--- src/rtl/can_pkg.sv ---
// Shared CAN definitions: receive FSM states, frame field lengths, CRC-15 helpers.
package can_pkg;

  typedef enum logic [3:0] {
    ST_IDLE, ST_SOF, ST_ID, ST_RTR, ST_IDE, ST_R0, ST_DLC, ST_DATA,
    ST_CRC, ST_CRC_DEL, ST_ACK, ST_ACK_DEL, ST_EOF, ST_ERROR, ST_IGNORE
  } can_rx_state_e;

  localparam logic [14:0] CAN_CRC_POLY      = 15'h4599;
  localparam int unsigned CAN_ID_LEN        = 11;
  localparam int unsigned CAN_DLC_LEN       = 4;
  localparam int unsigned CAN_CRC_LEN       = 15;
  localparam int unsigned CAN_EOF_LEN       = 7;
  localparam int unsigned CAN_IDLE_RECOVERY = 11;
  localparam int unsigned CAN_MIN_BIT_TIME  = 4;

  function automatic logic [14:0] can_crc15_step(input logic [14:0] crc, input logic b);
    logic [14:0] sh;
    sh = {crc[13:0], 1'b0};
    return (b ^ crc[14]) ? (sh ^ CAN_CRC_POLY) : sh;
  endfunction

  // Number of payload bits on the bus for a given DLC/RTR.
  function automatic logic [6:0] can_data_bits(input logic [3:0] dlc, input logic rtr);
    if (rtr) return '0;
    if (dlc > 4'd8) return 7'd64;
    return {dlc, 3'b000};
  endfunction

endpackage

--- src/rtl/can_bit_timing.sv ---
// Bit-time counter with hard sync; emits mid-bit sample and end-of-bit wrap strobes.
module can_bit_timing
  import can_pkg::*;
(
  input  logic        i_clk,
  input  logic        i_rst_n,
  input  logic [15:0] i_bit_time,
  input  logic        i_hard_sync,
  output logic        o_sample,
  output logic        o_wrap
);

  logic [15:0] r_cnt;
  logic [15:0] w_bt;

  assign w_bt     = (i_bit_time < 16'(CAN_MIN_BIT_TIME)) ? 16'(CAN_MIN_BIT_TIME) : i_bit_time;
  assign o_wrap   = !i_hard_sync && (r_cnt >= w_bt - 16'd1);
  assign o_sample = !i_hard_sync && (r_cnt == (w_bt >> 1));

  // The hard-sync cycle itself counts as position 0 of the new bit.
  always_ff @(posedge i_clk or negedge i_rst_n) begin
    if (!i_rst_n)         r_cnt <= '0;
    else if (i_hard_sync) r_cnt <= 16'd1;
    else if (o_wrap)      r_cnt <= '0;
    else                  r_cnt <= r_cnt + 16'd1;
  end

endmodule

--- src/rtl/can_rx_handler.sv ---
// CAN 2.0A receiver: hard sync, destuffing, CRC-15 check, ACK drive, frame delivery.
module can_rx_handler
  import can_pkg::*;
#(
  parameter int unsigned DATA_WIDTH = 64,
  parameter int unsigned ID_WIDTH   = 32
) (
  input  logic                  clk_can,
  input  logic                  rst_n,
  input  logic                  can_rx,
  input  logic                  rx_enable,
  input  logic [15:0]           bit_time,
  output logic [ID_WIDTH-1:0]   rx_id,
  output logic [3:0]            rx_dlc,
  output logic                  rx_rtr,
  output logic [DATA_WIDTH-1:0] rx_data,
  output logic                  rx_valid,
  output logic                  rx_busy,
  output logic                  ack_drive,
  output logic                  stuff_err,
  output logic                  crc_err,
  output logic                  form_err
);

  logic r_sync1, r_sync, r_sync_d;
  logic w_hard_sync, w_sample, w_wrap, w_bit;
  can_rx_state_e r_state, w_state_nxt;
  logic [6:0]  r_bit_cnt, w_data_len;
  logic [2:0]  r_run_cnt;
  logic        r_last_bit;
  logic [14:0] r_crc, r_crc_rx;
  logic [10:0] r_id_sh, r_rx_id;
  logic        r_rtr_sh, r_rx_rtr;
  logic [3:0]  r_dlc_sh, r_rx_dlc, w_dlc_full;
  logic [DATA_WIDTH-1:0] r_data_sh, r_rx_data;
  logic [5:0]  w_data_idx;
  logic        w_stuff_zone, w_stuff_slot;
  logic        w_valid, w_stuff_err, w_crc_err, w_form_err;
  logic        r_rx_valid, r_stuff_err, r_crc_err, r_form_err, r_ack;

  always_ff @(posedge clk_can or negedge rst_n) begin
    if (!rst_n) begin
      r_sync1  <= 1'b0;
      r_sync   <= 1'b0;
      r_sync_d <= 1'b0;
    end else begin
      r_sync1  <= can_rx;
      r_sync   <= r_sync1;
      r_sync_d <= r_sync;
    end
  end

  assign w_bit       = r_sync;
  assign w_hard_sync = (r_state == ST_IDLE) && rx_enable && r_sync_d && !r_sync;

  can_bit_timing u_bit_timing (
    .i_clk       (clk_can),
    .i_rst_n     (rst_n),
    .i_bit_time  (bit_time),
    .i_hard_sync (w_hard_sync),
    .o_sample    (w_sample),
    .o_wrap      (w_wrap)
  );

  // A stuff bit may still follow the last CRC bit; it is consumed while in CRC_DEL.
  assign w_stuff_zone = (r_state inside {[ST_SOF:ST_CRC]}) ||
                        ((r_state == ST_CRC_DEL) && (r_run_cnt == 3'd5));
  assign w_stuff_slot = w_stuff_zone && (r_run_cnt == 3'd5);
  assign w_dlc_full   = {r_dlc_sh[2:0], w_bit};
  assign w_data_len   = can_data_bits(r_dlc_sh, r_rtr_sh);
  assign w_data_idx   = {r_bit_cnt[5:3], ~r_bit_cnt[2:0]};

  always_ff @(posedge clk_can or negedge rst_n) begin
    if (!rst_n) r_state <= ST_IDLE;
    else        r_state <= w_state_nxt;
  end

  always_comb begin
    w_state_nxt = r_state;
    w_valid     = 1'b0;
    w_stuff_err = 1'b0;
    w_crc_err   = 1'b0;
    w_form_err  = 1'b0;
    if (w_hard_sync) begin
      w_state_nxt = ST_SOF;
    end else if (w_sample && (r_state != ST_IDLE)) begin
      if (w_stuff_slot) begin
        if (w_bit == r_last_bit) begin
          w_stuff_err = 1'b1;
          w_state_nxt = ST_ERROR;
        end
      end else begin
        case (r_state)
          ST_SOF:  w_state_nxt = w_bit ? ST_IDLE : ST_ID;
          ST_ID:   if (r_bit_cnt == 7'(CAN_ID_LEN - 1)) w_state_nxt = ST_RTR;
          ST_RTR:  w_state_nxt = ST_IDE;
          ST_IDE:  w_state_nxt = w_bit ? ST_IGNORE : ST_R0;
          ST_R0:   w_state_nxt = ST_DLC;
          ST_DLC:
            if (r_bit_cnt == 7'(CAN_DLC_LEN - 1))
              w_state_nxt = (can_data_bits(w_dlc_full, r_rtr_sh) == '0) ? ST_CRC : ST_DATA;
          ST_DATA: if (r_bit_cnt == w_data_len - 7'd1) w_state_nxt = ST_CRC;
          ST_CRC:  if (r_bit_cnt == 7'(CAN_CRC_LEN - 1)) w_state_nxt = ST_CRC_DEL;
          ST_CRC_DEL: begin
            if (!w_bit) begin
              w_form_err  = 1'b1;
              w_state_nxt = ST_ERROR;
            end else if (r_crc_rx != r_crc) begin
              w_crc_err   = 1'b1;
              w_state_nxt = ST_ERROR;
            end else begin
              w_state_nxt = ST_ACK;
            end
          end
          ST_ACK:  w_state_nxt = ST_ACK_DEL;
          ST_ACK_DEL: begin
            w_form_err  = !w_bit;
            w_state_nxt = w_bit ? ST_EOF : ST_ERROR;
          end
          ST_EOF: begin
            if (!w_bit) begin
              w_form_err  = 1'b1;
              w_state_nxt = ST_ERROR;
            end else if (r_bit_cnt == 7'(CAN_EOF_LEN - 1)) begin
              w_valid     = 1'b1;
              w_state_nxt = ST_IDLE;
            end
          end
          ST_ERROR, ST_IGNORE:
            if (w_bit && (r_bit_cnt == 7'(CAN_IDLE_RECOVERY - 1))) w_state_nxt = ST_IDLE;
          default: ;
        endcase
      end
    end
  end

  always_ff @(posedge clk_can or negedge rst_n) begin
    if (!rst_n) begin
      r_bit_cnt   <= '0;
      r_run_cnt   <= '0;
      r_last_bit  <= 1'b0;
      r_crc       <= '0;
      r_crc_rx    <= '0;
      r_id_sh     <= '0;
      r_rtr_sh    <= 1'b0;
      r_dlc_sh    <= '0;
      r_data_sh   <= '0;
      r_rx_id     <= '0;
      r_rx_rtr    <= 1'b0;
      r_rx_dlc    <= '0;
      r_rx_data   <= '0;
      r_rx_valid  <= 1'b0;
      r_stuff_err <= 1'b0;
      r_crc_err   <= 1'b0;
      r_form_err  <= 1'b0;
      r_ack       <= 1'b0;
    end else begin
      r_rx_valid  <= w_valid;
      r_stuff_err <= w_stuff_err;
      r_crc_err   <= w_crc_err;
      r_form_err  <= w_form_err;
      if (w_wrap) r_ack <= (r_state == ST_ACK);
      if (w_hard_sync) begin
        r_bit_cnt  <= '0;
        r_run_cnt  <= '0;
        r_last_bit <= 1'b0;
        r_crc      <= '0;
        r_crc_rx   <= '0;
        r_id_sh    <= '0;
        r_rtr_sh   <= 1'b0;
        r_dlc_sh   <= '0;
        r_data_sh  <= '0;
      end else if (w_sample && (r_state != ST_IDLE)) begin
        if (w_stuff_zone) begin
          r_last_bit <= w_bit;
          r_run_cnt  <= (w_stuff_slot || (w_bit != r_last_bit) || (r_run_cnt == '0)) ?
                        3'd1 : r_run_cnt + 3'd1;
        end
        if (w_state_nxt != r_state)
          r_bit_cnt <= '0;
        else if (!w_stuff_slot)
          r_bit_cnt <= ((r_state inside {ST_ERROR, ST_IGNORE}) && !w_bit) ? '0 : r_bit_cnt + 7'd1;
        if (!w_stuff_slot) begin
          if (r_state inside {[ST_SOF:ST_DATA]}) r_crc <= can_crc15_step(r_crc, w_bit);
          case (r_state)
            ST_ID:   r_id_sh  <= {r_id_sh[9:0], w_bit};
            ST_RTR:  r_rtr_sh <= w_bit;
            ST_DLC:  r_dlc_sh <= w_dlc_full;
            ST_DATA: r_data_sh[w_data_idx] <= w_bit;
            ST_CRC:  r_crc_rx <= {r_crc_rx[13:0], w_bit};
            default: ;
          endcase
        end
      end
      if (w_valid) begin
        r_rx_id   <= r_id_sh;
        r_rx_rtr  <= r_rtr_sh;
        r_rx_dlc  <= r_dlc_sh;
        r_rx_data <= r_data_sh;
      end
    end
  end

  assign rx_id     = {{(ID_WIDTH - 11){1'b0}}, r_rx_id};
  assign rx_dlc    = r_rx_dlc;
  assign rx_rtr    = r_rx_rtr;
  assign rx_data   = r_rx_data;
  assign rx_valid  = r_rx_valid;
  assign rx_busy   = (r_state != ST_IDLE);
  assign ack_drive = r_ack;
  assign stuff_err = r_stuff_err;
  assign crc_err   = r_crc_err;
  assign form_err  = r_form_err;

endmodule

--- config.mk ---
export PLATFORM = asap7
export DESIGN_NAME = can_rx_handler
export DESIGN_NICKNAME = d
export VERILOG_FILES = /design/src/rtl/can_pkg.sv /design/src/rtl/can_bit_timing.sv /design/src/rtl/can_rx_handler.sv
export SDC_FILE = /design/constraint.sdc
export NUM_CORES = 1
export LEC_CHECK = 0
export BUFFER_PORTS_ARGS = -buffer_cell BUFx2_ASAP7_75t_R
export CAP_MARGIN = 20
export CORE_AREA = 1 1 23.2 23.4
export CORNER = WC
export DETAILED_ROUTE_END_ITERATION = 10
export DIE_AREA = 0 0 24.2 24.4
export GPL_ROUTABILITY_DRIVEN = 0
export HOLD_SLACK_MARGIN = 2.0
export PLACE_DENSITY = 0.64
export SLEW_MARGIN = 20
export SYNTH_ARGS = -nofsm -noshare
export SYNTH_HDL_FRONTEND = slang
export SYNTH_SLANG_ARGS = --single-unit
--- constraint.sdc ---
# times in ps, capacitances in fF
create_clock -name clk_can -period 775 [get_ports clk_can]
set_input_delay 77.5 -clock clk_can [delete_from_list [all_inputs] [get_ports clk_can]]
set_output_delay 77.5 -clock clk_can [all_outputs]
set_load 3 [all_outputs]
==> Word level (Yosys, flattened, before mapping) <==
Index checks and enable logic that the tools add are counted.
{ "word_totals": {"regBits": 229, "in_bits": 20, "out_inout_bits": 107, "elab_cells": 217} }
{ "op_classes": {"n_addsub": 5, "order_cmp": 9, "eq_ne": 27, "mux": 109, "bitwise": 3, "reduce_logical": 41} }
{ "ops": {"columns": ["operator", "n"], "rows": [
  ["64-bit 2-to-1 mux", 4],
  ["15-bit 2-to-1 mux", 9],
  ["7-bit 2-to-1 mux", 17],
  ["4-bit 2-to-1 mux", 17],
  ["64-bit bitwise mux", 1],
  ["4-bit one-hot mux with 13 select lines", 1],
  ["16-bit 2-to-1 mux", 3],
  ["1-bit 2-to-1 mux", 44],
  ["11-bit 2-to-1 mux", 4],
  ["4-bit == test (second input constant)", 7],
  ["3-bit 2-to-1 mux", 6],
  ["3-bit AND reduction", 6],
  ["2-bit nonzero test", 9],
  ["16-bit by 1-bit adder with 16-bit output (second input constant)", 1],
  ["16-bit by 15-bit == test with 1-bit output", 1],
  ["4-bit by 3-bit == test with 1-bit output (second input constant)", 4],
  ["16-bit >= comparator", 1],
  ["16-bit by 3-bit less-than comparator with 1-bit output (second input constant)", 1],
  ["16-bit by 1-bit subtractor with 16-bit output (second input constant)", 1],
  ["15-bit != test", 1],
  ["7-bit by 4-bit == test with 1-bit output (second input constant)", 2],
  ["1-bit logical AND", 13],
  ["4-bit by 2-bit == test with 1-bit output (second input constant)", 2],
  ["4-bit > comparator (second input constant)", 2],
  ["other kinds (32)", 37]
]} }

==> Logic depth before layout (Yosys ltp) <==
Gate-level depths: netlist of run 1.
{ "depth": {"ltp_word": 33, "depth_mapped": 13, "depth_no_buf": 10} }

==> By module <==
From an unflattened synthesis of run 1, not the netlist that was laid out.
{ "unflattened": {"cells_unflattened": 1410, "hier_area_um2": 199.294} }
{ "modules_own_cells": {"columns": ["module", "n_inst", "cells_each", "area_each_um2", "seq_area_each_um2"], "rows": [
  ["can_rx_handler", 1, 1167, 168.486, 80.744],
  ["can_bit_timing", 1, 243, 30.808, 6.065]
]} }

==> Worst setup path before layout of run 1 <==
Ideal clock, no wire load.
{ "synth_path": {"path_kind": "input -> register", "start": "input bit_time[3]", "end": "register u_bit_timing.r_cnt[8]", "setup_time_ps": 34.3, "arrival_ps": 695.2, "required_ps": 740.7, "slack_ps": 45.5, "stages": 13, "path_buffers": 3, "path_cell_list": "BUFx6f OR4x2 OR3x1 BUFx6f OR4x1 AND2x2 OA33x2 OA211x2 AND3x1 AOI221x1 AND2x4 BUFx12f AND3x4"} }
{ "synth_between": {"elab_chain_cells": 7} }
{ "synth_lines": {"columns": ["element", "line_no", "rtl"], "rows": [
  ["start: declaration", "can_rx_handler.sv:12", "input logic [15:0] bit_time,"],
  ["16-bit by 3-bit less-than comparator with 1-bit output", "can_bit_timing.sv:16", "assign w_bt = (i_bit_time < 16'(CAN_MIN_BIT_TIME)) ? 16'(CAN_MIN_BIT_TIME) : i_bit_time;"],
  ["16-bit 2-to-1 mux *", "can_bit_timing.sv:16", null],
  ["16-bit by 1-bit subtractor with 16-bit output *", "can_bit_timing.sv:17", "assign o_wrap = !i_hard_sync && (r_cnt >= w_bt - 16'd1);"],
  ["16-bit >= comparator *", "can_bit_timing.sv:17", null],
  ["1-bit logical AND *", "can_bit_timing.sv:17", null],
  ["16-bit 2-to-1 mux *", "can_bit_timing.sv:24", "else if (o_wrap) r_cnt <= '0;"],
  ["16-bit 2-to-1 mux *", "can_bit_timing.sv:23", "else if (i_hard_sync) r_cnt <= 16'd1;"],
  ["end signal: assignment", "can_bit_timing.sv:25", "else r_cnt <= r_cnt + 16'd1;"],
  ["end: declaration", "can_bit_timing.sv:13", "logic [15:0] r_cnt;"]
]} }
Mark *: on every way between the ends. The rest lies on a longest branch, timed or not.
A chain may end at the register's enable or synchronous reset.

==> Worst setup path in the final report of run 1 <==
{ "layout_path": {"start": "register r_state[3]", "end": "register r_bit_cnt[4]"} }
{ "layout_between": {"elab_chain_cells": 13, "word_cells_on_any_way": 52, "classes_between": "2 x order compare; 16 x eq/ne; 17 x mux; 17 x reduce/logical"} }
{ "layout_lines": {"columns": ["element", "line_no", "rtl"], "rows": [
  ["start: declaration", "can_rx_handler.sv:27", "can_rx_state_e r_state, w_state_nxt;"],
  ["start signal: assignment", "can_rx_handler.sv:75", "else r_state <= w_state_nxt;"],
  ["branches (longest 13 deep; another with 4-bit one-hot mux with 13 select lines)", null, null],
  ["end signal: assignment", "can_rx_handler.sv:182", "r_bit_cnt <= ((r_state inside {ST_ERROR, ST_IGNORE}) && !w_bit) ? '0 : r_bit_cnt + 7'd1;"],
  ["end: declaration", "can_rx_handler.sv:28", "logic [6:0] r_bit_cnt, w_data_len;"]
]} }
Several ways; the timed one is not identified. The select of a mux whose other input is x is not followed.

==> impl_results.md, run 1 <==
* Wire per inst at 2.22 um
* Post-synth top flop: DFFASRHQNx1
* First-pass GRT wire length at approximately 6.5 mm
* Largest net degree at the start of global routing at 84
* Root buffer cell: BUFx8
* Vias at around 14000
* # DRC at 0
* Layout overhead on the synthesized area at 13.8%
* Max FO, Critical Path at 12
* Core Region at just under 500 sq um
* Worst setup EP type: flop
* DRT iter0 DRCs at roughly 250
* Worst path slowest cell: DFFASRHQNx1
* Async SR Flop Fraction at 100%
* Status: finished clean
* # setup viols final at 0
* DR vias/cell at 7.29
* VDD IR max at approximately 1.5 mV
* Width of the die at 24.2 um
* Layout fillers at 2467
* Fin util at about 45%
* Slew Limit Headroom at 23.6%
* Setup skew after layout at approximately 12 ps
* H-tree depth at 1
* Die ar. at 590 sq um
* Post-CTS Setup Inserts at 0
* DR pass1 iterations at 4
* CTS tree: built
* Post-DP HPWL at between 2 and 3 mm
* # rows at 82
* Cell count after synthesis at approximately 1400
* Crit path DAT at 811 ps
* Port bufs at 105
* Synthesized area at between 150 and 200 sq um
* Cell variety after synth at 45
* Cts bufs inserted at 16
* CP startpoint kind: flop
* Chip height at ~24 um
* Maximum clock rate at approximately 1400 MHz
* Worst skew pair latency at 122 ps
* Final Max Tran Viols at 0
* CP max stage delay at 93 ps
* Final Hold Viols at 0
* Number of global-route vias before repair at between 10000 and 15000
* Yosys warning count at 1
* Period minus WS final at 726 ps
* Diode count at 0
* Total Wirelength at 4.13 mm
* Hold_buf cts at 5
* Reg area at 86.8 sq um
* Ports at 127
* Sequential cell area fraction in the yosys report at 44.5%
* Power per Cell Area at ~2300 mW/mm^2
* Max_cap viols at 0
* Min-delay worst type: input pin to async pin
* Multi-input gate area at 93.4 sq um
* Worst EP required at 860 ps
* Number of synthesized register bits at 229
* Slew @ Worst Pin at roughly 240 ps
* Critical path cell sequence: BUFx2, INVx1, OR4x1, OR3x1, OA211x2, AND3x1, NAND3x1, AND5x2, NAND3x1, OR4x1, NAND2x1
* Crit path kind: flop to flop
* Syn_area_per_cell at roughly 0.14 sq um
* Leak pwr at around 2500 nW
* Total GRT Usage at 8.35%
* Final Cycle Share at 93.7%
* Share of cells above drive strength 1 at 27.2%
* GRT Residual Overflow at 0
* RSZ-0062 raised after global routing: false
* Clk sinks at 229
* Final ANT Viol Nets at 0
* Setup total negative slack at 0 ps
* Final net count at 1708
* Post-cts resize count at 0
* Clock transition at path regs at 23 ps
* Initial core utilization at 39.8%
* CTS Buffer Depth at 3
[per-stage QoR]
stage | total power [mW] | cells | hold WS [ps] | setup slack (ps) | cell area, sq um
after global routing | 0.528 | 1862 | 8.81 | 23.9 | 222
after CTS | 0.515 | 1859 | 4.59 | 55.0 | 221
after floorplan | 0.273 | 1616 | 49.3 | 45.5 | 206
after detailed placement | 0.286 | 1826 | 69.5 | 38.9 | 214
after global placement | 0.286 | 1826 | 69.4 | 49.6 | 214
final | 0.512 | 1862 | 16.5 | 48.5 | 222
[placed cells by master, fill, tap and decap left out, types with 3 or more instances in the layout]
cell	instances
TIELOx1	21
AND5x1	9
AO21x1	159
OA211x2	16
BUFx6f	9
OR2x2	19
AND2x2	39
AND3x4	9
NOR2x1	31
XNOR2x2	30
BUFx3	3
AOI221x1	4
AOI211x1	4
OAI22x1	4
OA22x2	5
AO32x1	5
AND4x1	17
BUFx2	148
OR4x2	5
AND3x1	34
NOR3x1	5
BUFx8	6
AO22x1	3
OR5x1	7
OR4x1	33
BUFx16f	14
NAND3x1	7
OAI21x1	37
OA21x2	117
AOI21x1	89
INVx1	134
DFFASRHQNx1	229
XOR2x2	18
BUFx5	3
TIEHIx1	229
NAND2x1	125
OR3x1	48
[layout make-up]
| type | instances | share of cell area, % |
|---|---|---|
| clock inverter | 6 | 0.467 |
| timing repair buffer | 164 | 5.96 |
| clock buffer | 22 | 2.58 |
| tie | 250 | 4.93 |
| inverter | 134 | 2.64 |
| multi-input combinational | 893 | 42.1 |
| sequential | 229 | 39.1 |
| tap | 164 | 2.16 |
[synth_stat cells (2+ instances only)]
| cell type | instances | area, sq um |
|---|---|---|
| OR2x4 | 2 | 0.233 |
| OA22x2 | 5 | 0.729 |
| BUFx2 | 100 | 7.29 |
| OAI22x1 | 4 | 0.583 |
| XNOR2x2 | 30 | 4.81 |
| OR4x1 | 33 | 3.37 |
| AND2x2 | 39 | 3.41 |
| OR5x1 | 7 | 0.816 |
| NAND2x1 | 125 | 10.9 |
| AO22x1 | 3 | 0.394 |
| AND5x1 | 9 | 1.05 |
| AO211x2 | 2 | 0.467 |
| XOR2x2 | 18 | 2.89 |
| AND3x1 | 34 | 2.97 |
| OA33x2 | 2 | 0.292 |
| INVx1 | 134 | 5.86 |
| AO21x1 | 159 | 13.9 |
| AOI21x1 | 89 | 10.4 |
| AND2x4 | 2 | 0.292 |
| OR4x2 | 5 | 0.583 |
| DFFASRHQNx1 | 229 | 86.8 |
| AO32x1 | 5 | 0.583 |
| AND4x1 | 17 | 1.74 |
| OR3x1 | 48 | 4.20 |
| BUFx6f | 3 | 0.437 |
| OA21x2 | 117 | 11.9 |
| OA211x2 | 16 | 1.87 |
| NAND3x1 | 7 | 1.12 |
| AOI22x1 | 2 | 0.292 |
| BUFx3 | 3 | 0.262 |
| AOI221x1 | 4 | 0.816 |
| AOI211x1 | 4 | 0.700 |
| OR2x2 | 19 | 1.66 |
| NOR3x1 | 5 | 0.802 |
| OAI21x1 | 37 | 4.32 |
| NOR2x1 | 31 | 2.71 |
| AND3x4 | 9 | 1.84 |
| BUFx8 | 3 | 0.525 |
[sequential cells by signal, summed over array words and instances, names as in the netlist]
register	count
crc_err	1
r_id_sh	11
r_run_cnt	3
r_sync_d	1
stuff_err	1
r_crc	15
r_sync	1
r_data_sh	64
r_rtr_sh	1
rx_data	64
r_dlc_sh	4
r_rx_id	11
rx_rtr	1
r_crc_rx	15
rx_dlc	4
u_bit_timing.r_cnt	16
r_last_bit	1
form_err	1
ack_drive	1
r_state	4
r_sync1	1
rx_valid	1
r_bit_cnt	7
[path summary, 6_finish.rpt]
kind,start,end,slack (ps),cells past startpoint
max in group asynchronous,rst_n,r_id_sh[7]$_DFFE_PN0P_,561,5
min in group clk_can,can_rx,r_sync1$_DFF_PN0_,35,4
worst max-delay path,r_state[3]$_DFF_PN0_,r_bit_cnt[4]$_DFFE_PN0P_,49,11
worst max register to register,r_state[3]$_DFF_PN0_,r_bit_cnt[4]$_DFFE_PN0P_,49,11
worst min register to register,r_sync1$_DFF_PN0_,r_sync$_DFF_PN0_,68,1
worst min-delay path,rst_n,u_bit_timing.r_cnt[12]$_DFF_PN0_,17,3
[layer usage]
layer | share of wire, % | wire length (um) | track usage [%] | up-vias
M7 | 0 | 0 | 0 | -
M6 | 0 | 0 | 0 | 0
M5 | 2.5 | 103 | 1.58 | 0
M4 | 7.9 | 327 | 1.52 | 99
M3 | 50 | 2070 | 17.2 | 737
M2 | 39 | 1630 | 20.3 | 7707
M1 | - | - | - | 5037
[kinds of logic (layout without fill, tap and decap cells)]
group,Yosys count,in the layout,share of synthesized area (%)
DFF,229,229,44.5
AOI/OAI and AO/OA,450,450,24.3
xor gates and xnor gates,48,48,3.95
buffers and inverters,244,326,7.51
other,2,250,0.0449
and+or+nand+nor,395,395,19.6
[worst max-delay path, delay by kind of cell, from the launching register on]
kind | cells | cell delay [ps]
simple gates | 8 | 391
buf+inv | 2 | 136
compound gates | 1 | 66
flops | 1 | 93
[where the power goes]
part | leakage [nW] | internal [mW] | switching [mW]
sequential | 566 | 0.205 | 0.00492
combinational | 1790 | 0.0316 | 0.0396
clock | 133 | 0.124 | 0.105
Note: power is estimated with default switching activity, not from simulation.
==> inputs of run 2 (changes only) <==
BUFFER_PORTS_ARGS = not set   (was -buffer_cell BUFx2_ASAP7_75t_R)
DONT_BUFFER_PORTS = 1   (was not set)
PLACE_DENSITY = 0.62   (was 0.64)
==> impl_results.md, run 2 (synthesis gave the netlist of run 1 again) <==
* Status: finished clean
* Clock transition at path regs at 23 ps (about the same)
* Final Hold Viols at 0 (unchanged)
* Setup total negative slack at 0 ps (unchanged)
* # DRC at 0 (unchanged)
* Max FO, Critical Path at 17 (+5)
* Slew Limit Headroom at 23.6% (+0.085 points)
* Chip height at 24.4 um (unchanged)
* Worst skew pair latency at 122 ps (about the same)
* Min-delay worst type: input pin to flop
* GRT Residual Overflow at 0 (unchanged)
* Worst setup margin at 47.5 ps (-0.995 ps)
* Total Wirelength at 4.09 mm (-1.0%)
* Worst EP required at 883 ps (+24 ps)
* Pwr Total at 508 uW (-0.67%)
* Die ar. at 590 sq um (unchanged)
* # rows at 82 (unchanged)
* Crit path DAT at 836 ps (+25 ps)
* Period minus WS final at 727 ps (+0.995 ps)
* H-tree depth at 1 (unchanged)
* Hold path cells at 3
* Power per Cell Area at 2370 mW/mm^2 (+2.5%)
* Width of the die at 24.2 um (unchanged)
* CP startpoint kind: flop
* Final ANT Viol Nets at 0 (unchanged)
* Maximum clock rate at 1370 MHz (-0.14%)
* Diode count at 0 (unchanged)
* RSZ-0062 raised after global routing: false
* First-pass GRT wire length at 6.28 mm (-3.2%)
* Core Region at 490 sq um (unchanged)
* Most frequent cells in the layout: DFFASRHQNx1 (229), TIEHIx1 (229), AO21x1 (159)
* Wire per inst at 2.32 um (+4.7%)
* CTS tree: built
* Final net count at 1608 (-5.9%)
* Leak pwr at 2310 nW (-7.1%)
* Layout overhead on the synthesized area at 10.2%
* Worst Reg-to-Reg Cells at 11 (unchanged)
* Final Max Tran Viols at 0 (unchanged)
* Max_cap viols at 0 (unchanged)
* Setup skew after layout at 10.5 ps (-1.20 ps)
* Cts bufs inserted at 15 (-1)
* Port bufs at 0 (-100%)
* Largest net degree at the start of global routing at 230 (+170%)
* Ports at 127 (unchanged)
* DR vias/cell at 7.40 (+1.4%)
* Pre-CTS WS at 28.1 ps (-10.7 ps)
* DRT iter0 DRCs at 281 (+12%)
* Worst setup EP type: flop
* CTS Buffer Depth at 3 (unchanged)
* Slew @ Worst Pin at 244 ps (-0.271 ps)
* Final Cycle Share at 93.9% (+0.13 points)
* Fin util at 43.8% (-1.4 points)
* VDD IR max at 1.17 mV (-22%)
* Root buffer cell: BUFx8
* Post-DP HPWL at 2.91 mm (-1.1%)
* Crit path kind: flop to flop
* Number of global-route vias before repair at 11500 (-4.3%)
* Total GRT Usage at 8.17% (-0.18 points)
* Initial core utilization at 39.8% (unchanged)
* DR pass1 iterations at 4 (unchanged)
* Vias at 13000 (-4.1%)
* # setup viols final at 0 (unchanged)
* Share of cells above drive strength 1 at 22.6% (-4.6 points)
* Clk sinks at 229 (unchanged)
## run 2: cell types whose count changed in the layout (fill, tap and decap cells not counted), moves of 2 or more
cell    change
BUFx24      +3
BUFx6f      -3
BUFx10      +3
INVx4       -2
BUFx2      -99
## run 2: per-stage QoR
step | hold slack [ps] | area [sq um] | std cells
5_1_grt | 3.85 | 215 | 1761
3_5_place_dp | 58.7 | 206 | 1722
2_1_floorplan | 49.3 | 206 | 1616
6_report | 9.61 | 215 | 1761
3_3_place_gp | 58.7 | 206 | 1722
4_1_cts | 4.49 | 213 | 1752
## run 2: worst paths after layout
kind	startpoint	end	slack [ps]
max reg2reg	r_state[2]$_DFF_PN0_	r_bit_cnt[3]$_DFFE_PN0P_	48
max in group asynchronous	rst_n	rx_data[37]$_DFFE_PN0P_	582
min in group asynchronous	rst_n	u_bit_timing.r_cnt[13]$_DFF_PN0_	20
max	r_state[2]$_DFF_PN0_	r_bit_cnt[3]$_DFFE_PN0P_	48
min	can_rx	r_sync1$_DFF_PN0_	10
min reg2reg	r_sync1$_DFF_PN0_	r_sync$_DFF_PN0_	75
## run 2: repair_timing
action                                  in CTS  in global routing
hold buffers                                 4                  3
endpoints found under the setup margin       0                  2
endpoints found under the hold margin      230                 76
setup buffers                                0                  3
## run 2: metal layers
| layer | wire length [um] | vias up | part of all wire, % | global-route usage [%] |
|---|---|---|---|---|
| M1 | - | 4836 | - | - |
| M2 | 1590 | 7483 | 39 | 19.2 |
| M3 | 2080 | 612 | 51 | 17.3 |
| M4 | 299 | 97 | 7.3 | 1.69 |
| M5 | 120 | 0 | 2.9 | 1.46 |
| M6 | 0 | 0 | 0 | 0 |
| M7 | 0 | - | 0 | 0 |
## run 2: final cells by class
cell class / instances / area, sq um
Clock buffer: 23 / 5.92
Clock inverter: 3 / 0.379
Fill cell: 2377 / 275
Inverter: 134 / 5.86
Multi-Input combinational cell: 893 / 93.4
Sequential cell: 229 / 86.8
Tap cell: 164 / 4.78
Tie cell: 250 / 10.9
Timing Repair Buffer: 65 / 6.69
## run 2: report_power, final
group	total, mW	switching [mW]	internal [mW]	leakage (nW)
sequential	0.211	0.00572	0.205	566
combinational	0.0707	0.0375	0.0317	1610
clock	0.227	0.0998	0.127	133
## run 2: worst max-delay path, stage by stage (launching register included)
cell and delay (ps):
DFFASRHQNx1 86, BUFx2 71, INVx1 67, OR4x1 89, OR3x1 52, AND5x1 35, OA211x2 62, OA211x2 51
OA211x2 60, NAND3x1 63, OA211x2 59, NOR2x1 15
==> inputs of run 3 (changes only) <==
PLACE_DENSITY = 0.64   (was 0.62)
clock period = 650 ps   (was 775 ps; I/O delays follow)
==> impl_results.md, run 3 (synthesis gave the netlist of run 1 again) <==
* Status: complete, but fails checks
* Failing checks: setup timing
* Vias at 13700 (+4.9%)
* DR pass1 iterations at 3 (-1)
* Clock transition at path regs at 21 ps (-2 ps)
* First-pass GRT wire length at 6.49 mm (+3.3%)
* Worst r2r src: r_bit_cnt[5]$_DFFE_PN0P_
* Slew @ Worst Pin at 212 ps (-32.1 ps)
* Final Cycle Share at 102% (+8.1 points)
* DRT iter0 DRCs at 275 (-2.1%)
* Largest net degree at the start of global routing at 230 (unchanged)
* GRT Residual Overflow at 0 (unchanged)
* RSZ-0062 raised after global routing: true
* Setup skew after layout at 12.2 ps (+1.73 ps)
* Worst EP required at 737 ps (-146 ps)
* CTS tree: built
* Multi-input gate area at 94.1 sq um (+0.80%)
* Crit. Startpoint: r_bit_cnt[5]$_DFFE_PN0P_
* H-tree depth at 1 (unchanged)
* Worst setup EP type: flop
* Number of global-route vias before repair at 12200 (+5.5%)
* Min-delay worst type: input pin to async pin
* Crit path max-delay family: simple AND/OR/NAND/NOR gates
* Ports at 127 (unchanged)
* # rows at 82 (unchanged)
* Total GRT Usage at 8.36% (+0.20 points)
* Hold slack at 15.8 ps (+6.15 ps)
* Crit path kind: flop to flop
* Leak pwr at 2640 nW (+14%)
* Final net count at 1739 (+8.1%)
* Core Region at 490 sq um (unchanged)
* Initial core utilization at 39.8% (unchanged)
* Clk sinks at 229 (unchanged)
* Setup total negative slack at -23.2 ps (-23.2 ps)
* CP Buf/Inv Count at 1 (-1)
* Post-DP HPWL at 3.04 mm (+4.4%)
* Final Max Tran Viols at 0 (unchanged)
* Most frequent cells in the layout: DFFASRHQNx1 (229), TIEHIx1 (229), AO21x1 (159)
* Worst Reg-to-Reg Cells at 11 (unchanged)
* Slew Limit Headroom at 33.7% (+10 points)
* Crit path DAT at 750 ps (-86 ps)
* # setup viols final at 2 (+2)
* Period minus WS final at 663 ps (-64.8 ps)
* Share of cells above drive strength 1 at 28.8% (+6.2 points)
* Critical path cell sequence: BUFx3, NAND3x1, OR3x1, AO32x1, OR5x1, OA21x2, AOI22x1, AND5x2, NAND3x2, OR4x1, NAND2x1
* DR vias/cell at 7.23 (-2.3%)
* Port bufs at 0 (unchanged)
* Die ar. at 590 sq um (unchanged)
* Wire per inst at 2.20 um (-5.1%)
* Width of the die at 24.2 um (unchanged)
* Max FO, Critical Path at 8 (-9)
* CP max stage delay at 100 ps (+11 ps)
* Total Wirelength at 4.17 mm (+2.0%)
* CTS Buffer Depth at 3 (unchanged)
* Final Hold Viols at 0 (unchanged)
* Final ANT Viol Nets at 0 (unchanged)
* Layout overhead on the synthesized area at 16.2%
* Chip height at 24.4 um (unchanged)
* CP startpoint kind: flop
* Reg area at 86.8 sq um (unchanged)
* Worst path slowest cell: DFFASRHQNx1
* Power per Cell Area at 2660 mW/mm^2 (+12%)
* Max_cap viols at 0 (unchanged)
* Maximum clock rate at 1510 MHz (+9.8%)
* Diode count at 0 (unchanged)
* VDD IR max at 1.38 mV (+18%)
* Layout fillers at 2407 (+1.3%)
* # DRC at 0 (unchanged)
* Critical Path Stages at 11 (unchanged)
* Cts bufs inserted at 16 (+1)
* Root buffer cell: BUFx8
* Worst skew pair latency at 121 ps (about the same)
* Worst setup margin at -12.6 ps (-60.2 ps)
==> run 3: worst paths after layout <==
kind	endpoint	slack (ps)
worst max-delay path	r_bit_cnt[4]$_DFFE_PN0P_	-13
worst min-delay path	u_bit_timing.r_cnt[8]$_DFF_PN0_	16
worst max register to register	r_bit_cnt[4]$_DFFE_PN0P_	-13
worst min register to register	r_sync$_DFF_PN0_	69
max in group asynchronous	rx_data[53]$_DFFE_PN0P_	303
min in group clk_can	r_sync1$_DFF_PN0_	21
==> run 3: through the flow <==
| step | power, mW | area, sq um | util [%] | worst slack, ps | cells |
|---|---|---|---|---|---|
| after floorplan | 0.326 | 207 | - | -49.6 | 1616 |
| after global placement | 0.334 | 215 | 43.9 | -7.58 | 1822 |
| after detailed placement | 0.335 | 215 | 43.9 | -6.22 | 1822 |
| after CTS | 0.602 | 222 | 45.4 | -2.18 | 1860 |
| after global routing | 0.620 | 226 | 46.2 | -23.8 | 1891 |
| final | 0.602 | 226 | 46.2 | -12.6 | 1891 |
==> run 3: area by class of cell <==
cell class	instances	area share [%]
clock buffers	19	2.32
clock inverters	7	0.406
inverters	134	2.61
multi-input cells	894	41.6
flip-flops and latches	229	38.3
well taps	164	2.11
tie cells	250	4.83
repair buffers	194	7.82
==> run 3: power breakdown <==
part / internal [mW] / switching (mW) / leakage [nW]
Combinational: 0.0412 / 0.0484 / 1940
Clock: 0.138 / 0.123 / 126
Sequential: 0.244 / 0.00460 / 566
Total: 0.423 / 0.176 / 2640
==> run 3: metal layers <==
| layer | wire, um | track usage, % | vias up |
|---|---|---|---|
| M7 | 0 | 0 | - |
| M6 | 0 | 0 | 0 |
| M5 | 109 | 1.51 | 0 |
| M4 | 342 | 1.65 | 104 |
| M3 | 2120 | 17.4 | 716 |
| M2 | 1590 | 20.1 | 7756 |
| M1 | - | - | 5096 |
==> run 3: worst reg2reg max path, delay by kind of cell, from the launching register on <==
family / cells / stage delay (ps)
flip-flops: 1 / 100
AND/OR/NAND/NOR: 7 / 346
AO/OA/AOI/OAI: 3 / 139
buffers and inverters: 1 / 46
==> run 3: what timing repair did <==
action / in CTS / in global routing
pin swaps: 0 / 20
setup buffers: 7 / 24
endpoints found under the setup margin: 4 / 108
cloned: 0 / 1
hold endpoints to repair: 230 / 75
hold buffers: 5 / 3
